--- src/rtl/rr_mux8_arbiter_pkg.sv ---
// Shared types, sizes and the round-robin search helper for the 8:1 mux arbiter.
package rr_mux8_pkg;

  localparam int N_REQ = 8;
  localparam int SEL_W = 3;

  typedef enum logic {
    ARB_IDLE = 1'b0,
    ARB_BUSY = 1'b1
  } arb_state_t;

  typedef struct packed {
    logic             found;
    logic [SEL_W-1:0] index;
  } pick_t;

  // First set request bit in the order ptr+1, ptr+2, ... ptr+8 (mod 8).
  // The loop runs from the farthest candidate down to the nearest, so the
  // last assignment that sticks is the closest one to the pointer.
  function automatic pick_t rr_pick(input logic [N_REQ-1:0] req,
                                    input logic [SEL_W-1:0] ptr);
    pick_t            res;
    logic [SEL_W-1:0] idx;
    res.found = 1'b0;
    res.index = '0;
    for (int k = N_REQ; k >= 1; k--) begin
      idx = ptr + SEL_W'(k);
      if (req[idx]) begin
        res.found = 1'b1;
        res.index = idx;
      end
    end
    return res;
  endfunction

endpackage

--- src/rtl/rr_mux8_arbiter_if.sv ---
// Requester/consumer bundle around the 8:1 mux arbiter.
interface rr_mux8_arbiter_if #(parameter int W = 8);
  import rr_mux8_pkg::*;

  logic [N_REQ-1:0]   req;
  logic [N_REQ*W-1:0] data;
  logic [N_REQ-1:0]   last;
  logic [N_REQ-1:0]   req_ready;
  logic               out_valid;
  logic [W-1:0]       out_data;
  logic               out_last;
  logic               out_ready;
  logic [SEL_W-1:0]   sel;
  logic [N_REQ-1:0]   grant;
  logic               busy;

  // Arbiter side.
  modport slave (
    input  req, data, last, out_ready,
    output req_ready, out_valid, out_data, out_last, sel, grant, busy
  );

  // Requesters plus downstream consumer.
  modport master (
    output req, data, last, out_ready,
    input  req_ready, out_valid, out_data, out_last, sel, grant, busy
  );

endinterface

--- src/rtl/rr_mux8_arbiter_mux8_w.sv ---
// Plain 8:1 case-select of W-bit slices; no gating, the arbiter handles that.
module mux8_w
  import rr_mux8_pkg::*;
#(
  parameter int W = 8
) (
  input  logic [SEL_W-1:0]   sel,
  input  logic [N_REQ*W-1:0] din,
  output logic [W-1:0]       dout
);

  // Select slice sel of the packed input.
  always_comb begin
    dout = '0;
    case (sel)
      3'd0: dout = din[0*W +: W];
      3'd1: dout = din[1*W +: W];
      3'd2: dout = din[2*W +: W];
      3'd3: dout = din[3*W +: W];
      3'd4: dout = din[4*W +: W];
      3'd5: dout = din[5*W +: W];
      3'd6: dout = din[6*W +: W];
      3'd7: dout = din[7*W +: W];
      default: dout = '0;
    endcase
  end

endmodule

--- src/rtl/rr_mux8_arbiter.sv ---
// Round-robin arbiter for an 8:1 data mux; grant is held for a whole packet.
//
// state    | meaning
// ---------+--------------------------------------------------------------
// ARB_IDLE | no owner; pick next requester after ptr, outputs gated to 0
// ARB_BUSY | requester sel owns the channel until a transfer with last=1
module rr_mux8_arbiter
  import rr_mux8_pkg::*;
#(
  parameter int W = 8
) (
  input logic              clk,
  input logic              rst_n,
  rr_mux8_arbiter_if.slave bus
);

  arb_state_t       state;
  logic [SEL_W-1:0] ptr;
  logic [SEL_W-1:0] sel_q;
  logic [N_REQ-1:0] grant_q;
  logic             busy_q;

  logic [W-1:0]     mux_data;
  logic [0:0]       mux_last;
  logic             req_sel;
  logic             xfer;
  pick_t            pick;

  mux8_w #(.W(W)) u_mux_data (
    .sel  (sel_q),
    .din  (bus.data),
    .dout (mux_data)
  );

  mux8_w #(.W(1)) u_mux_last (
    .sel  (sel_q),
    .din  (bus.last),
    .dout (mux_last)
  );

  assign pick    = rr_pick(bus.req, ptr);
  assign req_sel = bus.req[sel_q];
  assign xfer    = (state == ARB_BUSY) && req_sel && bus.out_ready;

  // Arbitration FSM with registered sel/grant/busy.
  always_ff @(posedge clk or negedge rst_n) begin
    if (!rst_n) begin
      state   <= ARB_IDLE;
      ptr     <= 3'd7;
      sel_q   <= '0;
      grant_q <= '0;
      busy_q  <= 1'b0;
    end else begin
      case (state)
        ARB_IDLE: begin
          if (pick.found) begin
            sel_q   <= pick.index;
            grant_q <= N_REQ'(1) << pick.index;
            busy_q  <= 1'b1;
            state   <= ARB_BUSY;
          end
        end
        ARB_BUSY: begin
          if (xfer && mux_last[0]) begin
            ptr     <= sel_q;
            grant_q <= '0;
            busy_q  <= 1'b0;
            state   <= ARB_IDLE;
          end
        end
        default: state <= ARB_IDLE;
      endcase
    end
  end

  // Output path: follows the owner in BUSY, forced to zero in IDLE.
  always_comb begin
    bus.out_valid = 1'b0;
    bus.out_data  = '0;
    bus.out_last  = 1'b0;
    bus.req_ready = '0;
    if (state == ARB_BUSY) begin
      bus.out_valid        = req_sel;
      bus.out_data         = mux_data;
      bus.out_last         = mux_last[0];
      bus.req_ready[sel_q] = bus.out_ready;
    end
  end

  assign bus.sel   = sel_q;
  assign bus.grant = grant_q;
  assign bus.busy  = busy_q;

endmodule

--- src/flat_wrapper.sv ---
// flat-port wrapper written by rule: the top's interface ports become plain ports
module rr_mux8_arbiter_flat import rr_mux8_pkg::*;
#(
  parameter int W = 8
)
  (clk, rst_n, bus_req, bus_data, bus_last, bus_out_ready, bus_req_ready, bus_out_valid, bus_out_data, bus_out_last, bus_sel, bus_grant, bus_busy);
  rr_mux8_arbiter_if #(.W(W)) bus_i ();
  input logic clk;
  input logic rst_n;
  input wire logic [$bits(bus_i.req)-1:0] bus_req;
  input wire logic [$bits(bus_i.data)-1:0] bus_data;
  input wire logic [$bits(bus_i.last)-1:0] bus_last;
  input wire logic [$bits(bus_i.out_ready)-1:0] bus_out_ready;
  output wire logic [$bits(bus_i.req_ready)-1:0] bus_req_ready;
  output wire logic [$bits(bus_i.out_valid)-1:0] bus_out_valid;
  output wire logic [$bits(bus_i.out_data)-1:0] bus_out_data;
  output wire logic [$bits(bus_i.out_last)-1:0] bus_out_last;
  output wire logic [$bits(bus_i.sel)-1:0] bus_sel;
  output wire logic [$bits(bus_i.grant)-1:0] bus_grant;
  output wire logic [$bits(bus_i.busy)-1:0] bus_busy;
  assign bus_i.req = bus_req;
  assign bus_i.data = bus_data;
  assign bus_i.last = bus_last;
  assign bus_i.out_ready = bus_out_ready;
  assign bus_req_ready = bus_i.req_ready;
  assign bus_out_valid = bus_i.out_valid;
  assign bus_out_data = bus_i.out_data;
  assign bus_out_last = bus_i.out_last;
  assign bus_sel = bus_i.sel;
  assign bus_grant = bus_i.grant;
  assign bus_busy = bus_i.busy;
  rr_mux8_arbiter #(.W(W)) u_core (.clk(clk), .rst_n(rst_n), .bus(bus_i));
endmodule
--- config.mk ---
export PLATFORM = asap7
export DESIGN_NAME = rr_mux8_arbiter_flat
export DESIGN_NICKNAME = d
export VERILOG_FILES = /design/src/rtl/rr_mux8_arbiter_pkg.sv /design/src/rtl/rr_mux8_arbiter_if.sv /design/src/rtl/rr_mux8_arbiter_mux8_w.sv /design/src/rtl/rr_mux8_arbiter.sv /design/src/flat_wrapper.sv
export SDC_FILE = /design/constraint.sdc
export NUM_CORES = 1
export LEC_CHECK = 0
export BUFFER_PORTS_ARGS = -buffer_cell BUFx2_ASAP7_75t_R
export CORE_UTILIZATION = 35
export CORNER = TC
export DETAILED_ROUTE_END_ITERATION = 8
export GPL_TIMING_DRIVEN = 0
export PLACE_DENSITY = 0.73
export REMOVE_ABC_BUFFERS = 1
export SKIP_LAST_GASP = 1
export SLEW_MARGIN = 15
export SYNTH_ARGS = -nofsm -noshare
export SYNTH_HDL_FRONTEND = slang
export SYNTH_SLANG_ARGS = --single-unit
--- constraint.sdc ---
# times in ps, capacitances in fF
create_clock -name clk -period 335 [get_ports clk]
set_clock_uncertainty 10 [all_clocks]
set_input_delay 16.75 -clock clk [delete_from_list [all_inputs] [get_ports clk]]
set_output_delay 16.75 -clock clk [all_outputs]
set_load 1 [all_outputs]
==> results of run 1 <==
[per-stage QoR]
step | setup TNS (ps) | setup slack, ps | std cells
2_1_floorplan | -1407 | -110.8 | 260
5_1_grt | -689.4 | -64.48 | 495
3_3_place_gp | -2134 | -146.0 | 440
6_report | -621.1 | -60.69 | 495
3_5_place_dp | -2224 | -148.4 | 440
4_1_cts | -559.8 | -56.03 | 478
[what timing repair did]
| action | CTS | global route |
|---|---|---|
| hold endpoints to repair | 16 | 0 |
| resized for setup | 15 | 14 |
| setup buffers | 30 | 19 |
| gates cloned | 1 | 0 |
| pin swaps | 36 | 32 |
| endpoints found under the setup margin | 30 | 24 |
| hold buffers | 3 | 0 |
[where the power goes]
part / internal, mW / switching, mW / leakage (nW)
Combinational: 0.573 / 0.494 / 36.8
Clock: 0.0192 / 0.0191 / 0.443
Sequential: 0.0827 / 0.0160 / 2.71
Total: 0.675 / 0.530 / 39.9
[kinds of logic (layout without fill, tap and decap cells)]
group | after synthesis | after routing | synth area share
DFF | 16 | 16 | 0.1929
and+or+nand+nor | 86 | 86 | 0.2564
AOI/OAI and AO/OA | 110 | 110 | 0.4251
buffers and inverters | 44 | 193 | 0.09365
other | 1 | 16 | 0.001391
xor gates and xnor gates | 6 | 6 | 0.03060
[how the worst min path moves through the flow]
stage	startpoint	end	slack (ps)	depth (start not counted)
floorplan	rst_n	u_core.ptr[0]$_DFFE_PN1P_	-20	0
global placement	rst_n	u_core.bus.grant[4]$_DFFE_PN0P_	17	1
detailed placement	rst_n	u_core.bus.grant[1]$_DFFE_PN0P_	18	1
CTS	bus_out_ready	u_core.bus.busy$_DFFE_PN0P_	3	3
global route	bus_out_ready	u_core.state$_DFF_PN0_	6	3
finish	bus_out_ready	u_core.bus.busy$_DFFE_PN0P_	5	3
[per-layer routing]
| layer | vias up | routed length (um) |
|---|---|---|
| M1 | 1325 | - |
| M2 | 1880 | 322 |
| M6 | 0 | 0 |
| M4 | 46 | 162 |
| M3 | 300 | 510 |
| M5 | 0 | 42 |
| M7 | - | 0 |
[layout make-up]
class / count / area share
flip-flops and latches: 16 / 0.1291
multi-input cells: 202 / 0.4986
tie cells: 16 / 0.01489
clock buffers: 4 / 0.008377
repair buffers: 163 / 0.2808
inverters: 26 / 0.02606
well taps: 68 / 0.04220
[state kept, by name, summed over array words and instances (netlist names)]
register	flops
u_core.bus.grant	8
u_core.bus.busy	1
u_core.state	1
u_core.bus.sel	3
u_core.ptr	3
[cells in the final DEF, fill, tap and decap left out, drive strengths merged, types with 3 or more instances in the layout]
| master | synthesis | final |
|---|---|---|
| AOI21 | 3 | 3 |
| NAND2 | 20 | 20 |
| BUF | 18 | 167 |
| INV | 26 | 26 |
| NOR2 | 7 | 7 |
| OA211 | 20 | 20 |
| AND2 | 18 | 18 |
| AO222 | 3 | 3 |
| DFFASRHQN | 16 | 16 |
| OA21 | 20 | 20 |
| AO32 | 23 | 23 |
| TIEHI | 1 | 16 |
| AO21 | 11 | 11 |
| OAI21 | 5 | 5 |
| XNOR2 | 5 | 5 |
| OR2 | 5 | 5 |
| AO221 | 19 | 19 |
| AND3 | 15 | 15 |
| OR3 | 16 | 16 |
[worst max-delay path, delay by kind of cell (launching register included)]
family | cells | cell delay [ps]
buffers and inverters | 1 | 33
flip-flops | 1 | 82
XOR/XNOR | 1 | 36
AO/OA/AOI/OAI | 3 | 109
AND/OR/NAND/NOR | 4 | 119
==> impl_metrics.toml, run 1 <==
[critical_path]
r2r-end = "u_core.bus.grant[1]$_DFFE_PN0P_"
arrival_ps = 428
path_max_fanout = 8
cp-startpoint = "u_core.ptr[1]$_DFFE_PN1P_"
r2r-start = "u_core.ptr[1]$_DFFE_PN1P_"
cpPeakStageDelay_ps = 82
path_cells = "BUFx6f, AND2x4, XNOR2x2, OR3x1, OA211x2, OR3x1, AO21x2, AND3x4, AO32x2"
slowest_stage = "DFFASRHQNx1"
path_class = "reg -> reg"
cp-endpoint = "u_core.bus.grant[1]$_DFFE_PN0P_"
worstRegToRegCells = 9
worst_setup_path_end_kind = "flip-flop"
crit_required_ps = 367
worstSetupStartpointType = "flip-flop"
rrSetupSlack_ps = -61
crit_top_cell = "OR3x1"

[clock_network]
clk-insertion-delay-late_ps = 45
clockRootBuffer = "BUFx2"
htree_levels = 1
clk_pin_slew_worst_paths_ps = 30
cts.sinks = 16
clockBufferDepth = 2
cts_inserted_buffers = 3
tritoncts = "done"

[final_layout]
regArea_um2 = 6.065
postLayoutCellArea_um2 = 46.99
drive_gt1_frac = 0.6323
multi_input_area_um2 = 23.43
nets = 511
n_antenna_cell = 0
area_growth_pct = 49.42
finish.utilization = 0.5417
fillers = 461

[synth]
ys_seq_area_frac = 0.1929
yosys_warnings = 1
syn_area_um2 = 31.45
yosysMostFrequentCell = "INVx1"
postSynthAreaPerCell_um2 = 0.1196
yosys.cell_types.count = 39
synth_top_cells_by_area = "DFFASRHQNx1 19%, AO221x1 8.8%, OA211x2 7.4%"
synth_top_area_cell = "DFFASRHQNx1"
synthTopCellsByCount = "21 x INVx1, 20 x NAND2x1, 20 x OA211x2, 20 x OA21x2, 19 x AO221x1"
async_flop_share = 1.000
yosys.area.top_type_share = 0.1929
synthFlopType = "DFFASRHQNx1"
syn_inst = 263
synth-seq-cells = 16

[grt]
gr-usage-m4 = 0.05681
grt_use_m3 = 0.1926
grt_use_total = 0.09062
first_global_vias = 3333
grt_pass1_wl_um = 1594
grt_max_degree = 17
overflow = 0
top_usage_layer = "M3"
grt_util_m2 = 0.1705

[power_and_ir_drop]
power_mw = 1.205
ir_worst_vdd_mv = 7.431
p_leak_nw = 39.95
powerDensity_nw_per_um2 = 25640

[min_path]
hold_class = "in -> reg"

[sta]
rsz0062_at_grt = "true"
fin_ws_ps = -60.69
hold_slack_ps = 4.917
final.min_clock_period_ps = 395.7
max_freq_ghz = 2.527
setup_viol = 12
slew_headroom = 0.6421
hold_violations = 0
slew_viol_final = 0
worstMarginPinSlew_ps = 114.5
fin_crit_sh = 1.181

[placement]
dp_hpwl_um = 746.2
placed_cell_area_um2 = 40.53
place_congestion = 0.5700
portBuffers = 112

[routing]
num_vias = 3551
drc = 0
wl_per_cell_um = 2.095
ant_nets = 0
drt_iter0_markers = 83
vias_per_cell = 7.174
routed_wl_um = 1037
firstDrtPassIters = 4

[floorplan]
dieArea_um2 = 131.8
fp.coreArea_um2 = 86.75
dieWidth_um = 11.48
core.rowCount = 34
pin_count = 113
fp.dieH_um = 11.48
initial_core_util = 0.3625

[outcome]
status = "finished with violations"
violations = "negative setup slack"

[job]
max-cap-violations = 0
No activity file was read; power rests on OpenSTA's default activity.
==> run 2, diff against run 1 <==
--- a/config.mk
+++ b/config.mk
@@ -5,12 +5,13 @@
 export SDC_FILE = /design/constraint.sdc
 export NUM_CORES = 1
 export LEC_CHECK = 0
+export ABC_AREA = 1
 export BUFFER_PORTS_ARGS = -buffer_cell BUFx2_ASAP7_75t_R
-export CORE_UTILIZATION = 35
+export CORE_UTILIZATION = 46
 export CORNER = TC
 export DETAILED_ROUTE_END_ITERATION = 8
 export GPL_TIMING_DRIVEN = 0
-export PLACE_DENSITY = 0.73
+export PLACE_DENSITY = 0.87
 export REMOVE_ABC_BUFFERS = 1
 export SKIP_LAST_GASP = 1
 export SLEW_MARGIN = 15
==> run 2 against run 1 <==
Net effect: the flow still finishes with violations (negative setup slack); via count rose by 14%; register-to-register slack lost 13 ps; first-iteration DRC count increased by 75%; die area down 11%; sequential share of layout area decreased by 1.9 points; largest cell class unchanged.
==> impl_metrics.toml, run 2 <==
[outcome]
violations = "negative setup slack"
status = "finished with violations"

[critical_path]
arrival_ps = 424
worstSetupStartpointType = "flip-flop"
path_max_fanout = 6
cp_top_family = "simple AND/OR/NAND/NOR gates"
worst-path-buf-inv = 4
crit_required_ps = 351
crit_top_cell = "BUFx12f"
path_cells = "BUFx3, BUFx12f, AND2x4, OA21x2, AO21x1, OR4x1, OR3x1, NAND2x2, BUFx6f, BUFx12f, NAND3x2, OAI21x1"
worst_setup_path_end_kind = "flip-flop"
path_class = "reg -> reg"
cpPeakStageDelay_ps = 79
slowest_stage = "DFFASRHQNx1"

[final_layout]
drive_gt1_frac = 0.5547
area_growth_pct = 53.27
regArea_um2 = 6.065
largest_register_ffs = 8
fillers = 308
stdcell_count = 558
nets = 578
n_antenna_cell = 0
multi_input_area_um2 = 28.90
mostFrequentLayoutCells = "112 x BUFx2, 37 x BUFx3, 34 x OAI21x1"
final_common_cell = "BUFx2"

[synth]
synthFlopType = "DFFASRHQNx1"
synthTopCellsByCount = "35 x NAND2x1, 34 x INVx1, 34 x OAI21x1"
yosys_warnings = 1
yosysMostFrequentCell = "NAND2x1"
ys_seq_area_frac = 0.1689
syn_inst = 318
synth-seq-cells = 16
yosys.area.top_type_share = 0.1689
yosys.cell_types.count = 32
synth_top_cells_by_area = "DFFASRHQNx1 17%, OAI21x1 11%, NAND2x1 8.5%"
syn_area_um2 = 35.91
postSynthAreaPerCell_um2 = 0.1129
synth_top_area_cell = "DFFASRHQNx1"
async_flop_share = 1.000

[grt]
grt_pass1_wl_um = 1867
first_global_vias = 3693
overflow = 0
grt_use_total = 0.1221
grt_max_degree = 17

[routing]
drt_iter0_markers = 145
ant_nets = 0
vias_per_cell = 7.283
routed_wl_um = 1395
firstDrtPassIters = 6
wl_per_cell_um = 2.500
drc = 0
num_vias = 4064

[power_and_ir_drop]
powerDensity_nw_per_um2 = 25570
seqPwrFrac = 0.067
power.share.clock = 0.027
ir_worst_vdd_mv = 7.638
comb_power_share = 0.906
switchingPower_mw = 0.7361
intPower_mw = 0.6711
p_leak_nw = 48.58
swShare = 0.5231

[placement]
portBuffers = 112
dp_cells = 495
place_congestion = 0.5854
dp_hpwl_um = 838.4

[sta]
hold_slack_ps = 10.54
hold_violations = 0
slew_viol_final = 0
setup_viol = 23
max_freq_ghz = 2.447
final.min_clock_period_ps = 408.7
slew_headroom = 0.7409
fin_crit_sh = 1.220
fin_ws_ps = -73.72
rsz0062_at_grt = "true"
worstMarginPinSlew_ps = 82.90

[floorplan]
dieArea_um2 = 117.4
pin_count = 113
fp.dieH_um = 10.84
initial_core_util = 0.4722
fp.coreArea_um2 = 76.05
dieWidth_um = 10.84
core.rowCount = 32

[clock_network]
clockBufferDepth = 2
cts_inserted_buffers = 3
clockRootBuffer = "BUFx2"
cts.sinks = 16
clk-insertion-delay-late_ps = 46
clk_pin_slew_worst_paths_ps = 32
tritoncts = "done"
htree_levels = 1

[job]
max-cap-violations = 0

[min_path]
hold_class = "in -> async"
==> run 2: cell types whose count changed after synthesis, sizes merged, moves of 5 or more <==
cell / before / now
OR3: 16 / 3
OAI21: 5 / 34
AO32: 23 / 10
OA21: 20 / 15
NAND2: 20 / 38
AO21: 11 / 19
OA211: 20 / 0
NOR2: 7 / 25
NAND3: 1 / 10
AOI21: 3 / 21
AND2: 18 / 28
INV: 26 / 42
==> run 2: layer usage <==
| metal | global-route usage | share of wire | wire length (um) |
|---|---|---|---|
| M7 | 0 | 0 | 0 |
| M6 | 0 | 0 | 0 |
| M5 | 0.06042 | 0.088 | 123 |
| M4 | 0.02808 | 0.13 | 181 |
| M3 | 0.2613 | 0.52 | 724 |
| M2 | 0.2428 | 0.26 | 366 |
==> run 2: worst paths after layout <==
kind	startpoint	to	slack [ps]	depth (start not counted)
setup / recovery	u_core.ptr[0]$_DFFE_PN1P_	u_core.bus.grant[0]$_DFFE_PN0P_	-74	12
hold / removal	rst_n	u_core.bus.sel[0]$_DFFE_PN0P_	11	4
setup reg to reg	u_core.ptr[0]$_DFFE_PN1P_	u_core.bus.grant[0]$_DFFE_PN0P_	-74	12
hold reg to reg	u_core.bus.busy$_DFFE_PN0P_	u_core.bus.busy$_DFFE_PN0P_	66	2
max in group asynchronous	rst_n	u_core.ptr[1]$_DFFE_PN1P_	258	4
min in group clk	bus_out_ready	u_core.ptr[2]$_DFFE_PN1P_	13	4
==> run 2: cell type report <==
class,instances,share of cell area
clock buffer,4,0.007152
inverter,42,0.03841
multi-input combinational,246,0.5250
sequential,16,0.1102
tap,64,0.03391
tie,16,0.01272
timing repair buffer,170,0.2726
==> run 2: stage by stage <==
| stage | setup slack (ps) | setup TNS [ps] | total power, mW | utilization | cell area, um2 |
|---|---|---|---|---|---|
| after floorplan | -149.1 | -1766 | 0.8903 | - | 35.09 |
| after global placement | -190.2 | -2647 | 1.034 | 0.5934 | 45.13 |
| after detailed placement | -195.7 | -2721 | 1.051 | 0.5934 | 45.13 |
| after CTS | -57.00 | -645.4 | 1.277 | 0.6867 | 52.23 |
| after global routing | -77.49 | -1042 | 1.448 | 0.7237 | 55.04 |
| final | -73.72 | -927.9 | 1.407 | 0.7237 | 55.04 |
==> run 2: worst min-delay path, delay by kind of cell <==
kind                   cells  cell delay [ps]
buffers and inverters      4               87
==> run 2: logic make-up after synthesis <==
family / share of synthesized area
AO/OA/AOI/OAI: 0.3886
XOR/XNOR: 0.02233
buffers and inverters: 0.09582
flip-flops: 0.1689
other: 0.001218
AND/OR/NAND/NOR: 0.3232
==> run 2: power by group through the flow <==
stage          combinational, mW  sequential (mW)  clock, mW
2_1_floorplan              0.767            0.123          0
3_3_place_gp               0.904            0.130          0
3_5_place_dp               0.921            0.131          0
4_1_cts                     1.15           0.0927     0.0369
5_1_grt                     1.31           0.0949     0.0398
6_report                    1.28           0.0942     0.0380
==> run 2: what timing repair did <==
action	CTS	global route
endpoints found under the setup margin	28	26
pin swaps	28	37
setup buffers	39	17
cloned	1	1
hold endpoints to repair	16	0
gates resized for setup	42	32
hold buffers	3	0
==> run 3, diff against run 2 <==
--- a/config.mk
+++ b/config.mk
@@ -7,11 +7,11 @@
 export LEC_CHECK = 0
 export ABC_AREA = 1
 export BUFFER_PORTS_ARGS = -buffer_cell BUFx2_ASAP7_75t_R
-export CORE_UTILIZATION = 46
+export CORE_UTILIZATION = 51
 export CORNER = TC
 export DETAILED_ROUTE_END_ITERATION = 8
 export GPL_TIMING_DRIVEN = 0
-export PLACE_DENSITY = 0.87
+export PLACE_DENSITY = 0.91
 export REMOVE_ABC_BUFFERS = 1
 export SKIP_LAST_GASP = 1
 export SLEW_MARGIN = 15
==> constraint.sdc (replaced) <==
# times in ps, capacitances in fF
create_clock -name clk -period 460 [get_ports clk]
set_clock_uncertainty 10 [all_clocks]
set_input_delay 23 -clock clk [delete_from_list [all_inputs] [get_ports clk]]
set_output_delay 23 -clock clk [all_outputs]
set_load 1 [all_outputs]
==> run 3 against run 2 <==
Net effect: the run now ends clean; via count decreased by 14%; critical endpoint is now bus_out_valid; power decreased by 42%; first-iteration DRC count decreased by 21%; final area decreased by 15%; sequential cell count unchanged; clock-buffer cell count unchanged; sequential share of layout area increased by 1.9 points; highest routed layer unchanged; largest power group unchanged.
==> impl_metrics.toml, run 3 (same netlist as run 2, synthesis figures left out) <==
[final_layout]
drive_gt1_frac = 0.4365
nets = 533
mostFrequentLayoutCells = "117 x BUFx2, 35 x NAND2x1, 34 x OAI21x1"
postLayoutCellArea_um2 = 46.79
largest_register_ffs = 8
area_growth_pct = 30.29
final_common_cell = "BUFx2"
n_antenna_cell = 0
stdcell_count = 509
fillers = 318

[placement]
dp_hpwl_um = 819
placed_cell_area_um2 = 45.01
portBuffers = 112
place_congestion = 0.5785
dp_cells = 491

[sta]
setup_viol = 0
final.min_clock_period_ps = 442.4
fin_tns_setup_ps = 0
slew_headroom = 0.6634
slew_viol_final = 0
fin_crit_sh = 0.9617
worstMarginPinSlew_ps = 107.7
max_freq_ghz = 2.261
hold_violations = 0
rsz0062_at_grt = "false"

[critical_path]
r2r-end = "u_core.bus.grant[4]$_DFFE_PN0P_"
r2r-start = "u_core.bus.sel[0]$_DFFE_PN0P_"
cp-startpoint = "u_core.bus.sel[0]$_DFFE_PN0P_"
crit_cells = 7
worstSetupStartpointType = "flip-flop"
path_cells = "INVx2, AND3x1, AO22x1, AO21x1, OR3x1, AND2x2, BUFx2"
cpPeakStageDelay_ps = 106
path_class = "reg -> out"
slowest_stage = "DFFASRHQNx1"
cp_top_family = "simple AND/OR/NAND/NOR gates"
crit_required_ps = 427
worst_setup_path_end_kind = "output port"
rrSetupSlack_ps = 22
worstRegToRegCells = 8
worst-path-buf-inv = 2
path_max_fanout = 15
cp-endpoint = "bus_out_valid"
arrival_ps = 409

[power_and_ir_drop]
ir_worst_vdd_mv = 5.015
power_mw = 0.8129
powerDensity_nw_per_um2 = 17370
p_leak_nw = 36.19

[job]
max-cap-violations = 0

[clock_network]
clk_pin_slew_worst_paths_ps = 30
clk-insertion-delay-late_ps = 45
cts.sinks = 16
clockRootBuffer = "BUFx2"
tritoncts = "done"
cts_inserted_buffers = 3
htree_levels = 1
clockBufferDepth = 2

[routing]
num_vias = 3510
firstDrtPassIters = 4
vias_per_cell = 6.896
drc = 0
drt_iter0_markers = 114
wl_per_cell_um = 1.939
routed_wl_um = 987
ant_nets = 0

[floorplan]
initial_core_util = 0.5331
dieWidth_um = 10.39
dieArea_um2 = 108.0
fp.dieH_um = 10.39
pin_count = 113
fp.coreArea_um2 = 67.36
core.rowCount = 30

[outcome]
status = "completed"

[grt]
first_global_vias = 3478
grt_util_m2 = 0.2359
top_usage_layer = "M2"
grt_use_total = 0.1126
grt_max_degree = 17
grt_pass1_wl_um = 1603
overflow = 0
gr-usage-m4 = 0.02938
grt_use_m3 = 0.2176

[min_path]
hold_class = "in -> async"
==> run 3: cell count changes in the layout (fill, tap and decap cells not counted), moves of 6 or more <==
| cell | before | now |
|---|---|---|
| AND3x1 | 5 | 11 |
| BUFx3 | 37 | 9 |
| BUFx6f | 20 | 3 |
| NAND2x1 | 28 | 35 |
| NAND2x2 | 10 | 3 |
| NAND3x1 | 3 | 9 |
| NAND3x2 | 7 | 1 |
| NOR2x1 | 17 | 23 |
| NOR2x2 | 8 | 2 |
==> run 3: how the worst min path moves through the flow <==
stage                     startpoint                               to  slack (ps)  cells past startpoint
after floorplan                rst_n        u_core.ptr[0]$_DFFE_PN1P_         -14                      0
after global placement         rst_n  u_core.bus.grant[6]$_DFFE_PN0P_          23                      1
after detailed placement       rst_n  u_core.bus.grant[7]$_DFFE_PN0P_          23                      1
after CTS                      rst_n  u_core.bus.grant[7]$_DFFE_PN0P_           2                      3
after global routing           rst_n  u_core.bus.grant[3]$_DFFE_PN0P_       -0.04                      3
final                          rst_n  u_core.bus.grant[3]$_DFFE_PN0P_         0.1                      3
==> run 3: worst reg2reg max path: cells and delay by family, from the launching register on <==
kind / cells / stage delay [ps]
simple gates: 4 / 176
compound gates: 3 / 77
buf+inv: 1 / 51
flops: 1 / 106
==> run 3: power breakdown <==
group / total [mW] / switching, mW / internal (mW) / leakage (nW)
Clock: 0.0274 / 0.0134 / 0.0140 / 0.443
Sequential: 0.0795 / 0.0217 / 0.0578 / 2.63
Combinational: 0.706 / 0.412 / 0.294 / 33.1
Total: 0.813 / 0.447 / 0.366 / 36.2
==> run 3: routing by layer <==
layer	up-vias	wire [um]	share of wire
M7	-	0	0
M6	0	0	0
M5	0	114	0.12
M4	99	133	0.13
M3	345	446	0.45
M2	1717	292	0.30
M1	1349	-	-
==> run 3: what timing repair did <==
| action | in CTS | in global routing |
|---|---|---|
| resized for setup | 0 | 1 |
| endpoints found under the hold margin | 16 | 0 |
| gates cloned | 0 | 0 |
| hold buffers | 2 | 0 |
| setup buffers | 8 | 4 |
| pin swaps | 0 | 1 |
| setup endpoints to repair | 13 | 13 |
==> run 3: area by class of cell <==
| cell class | count | area [um2] | share of cell area |
|---|---|---|---|
| timing repair buffer | 126 | 9.535 | 0.2038 |
| inverter | 42 | 1.983 | 0.04238 |
| clock buffer | 4 | 0.3937 | 0.008414 |
| multi-input combinational | 245 | 26.36 | 0.5634 |
| sequential | 16 | 6.065 | 0.1296 |
| tie | 16 | 0.6998 | 0.01496 |
| tap | 60 | 1.750 | 0.03739 |
==> run 3: stage by stage <==
stage	setup WS (ps)	hold slack [ps]	utilization
finish	17.63	0.1046	0.6946
global route	10.22	-0.03859	0.6946
CTS	6.751	1.999	0.6892
detailed placement	-67.29	23.28	0.6682
global placement	-61.88	23.09	0.6682
floorplan	-24.13	-13.67	-
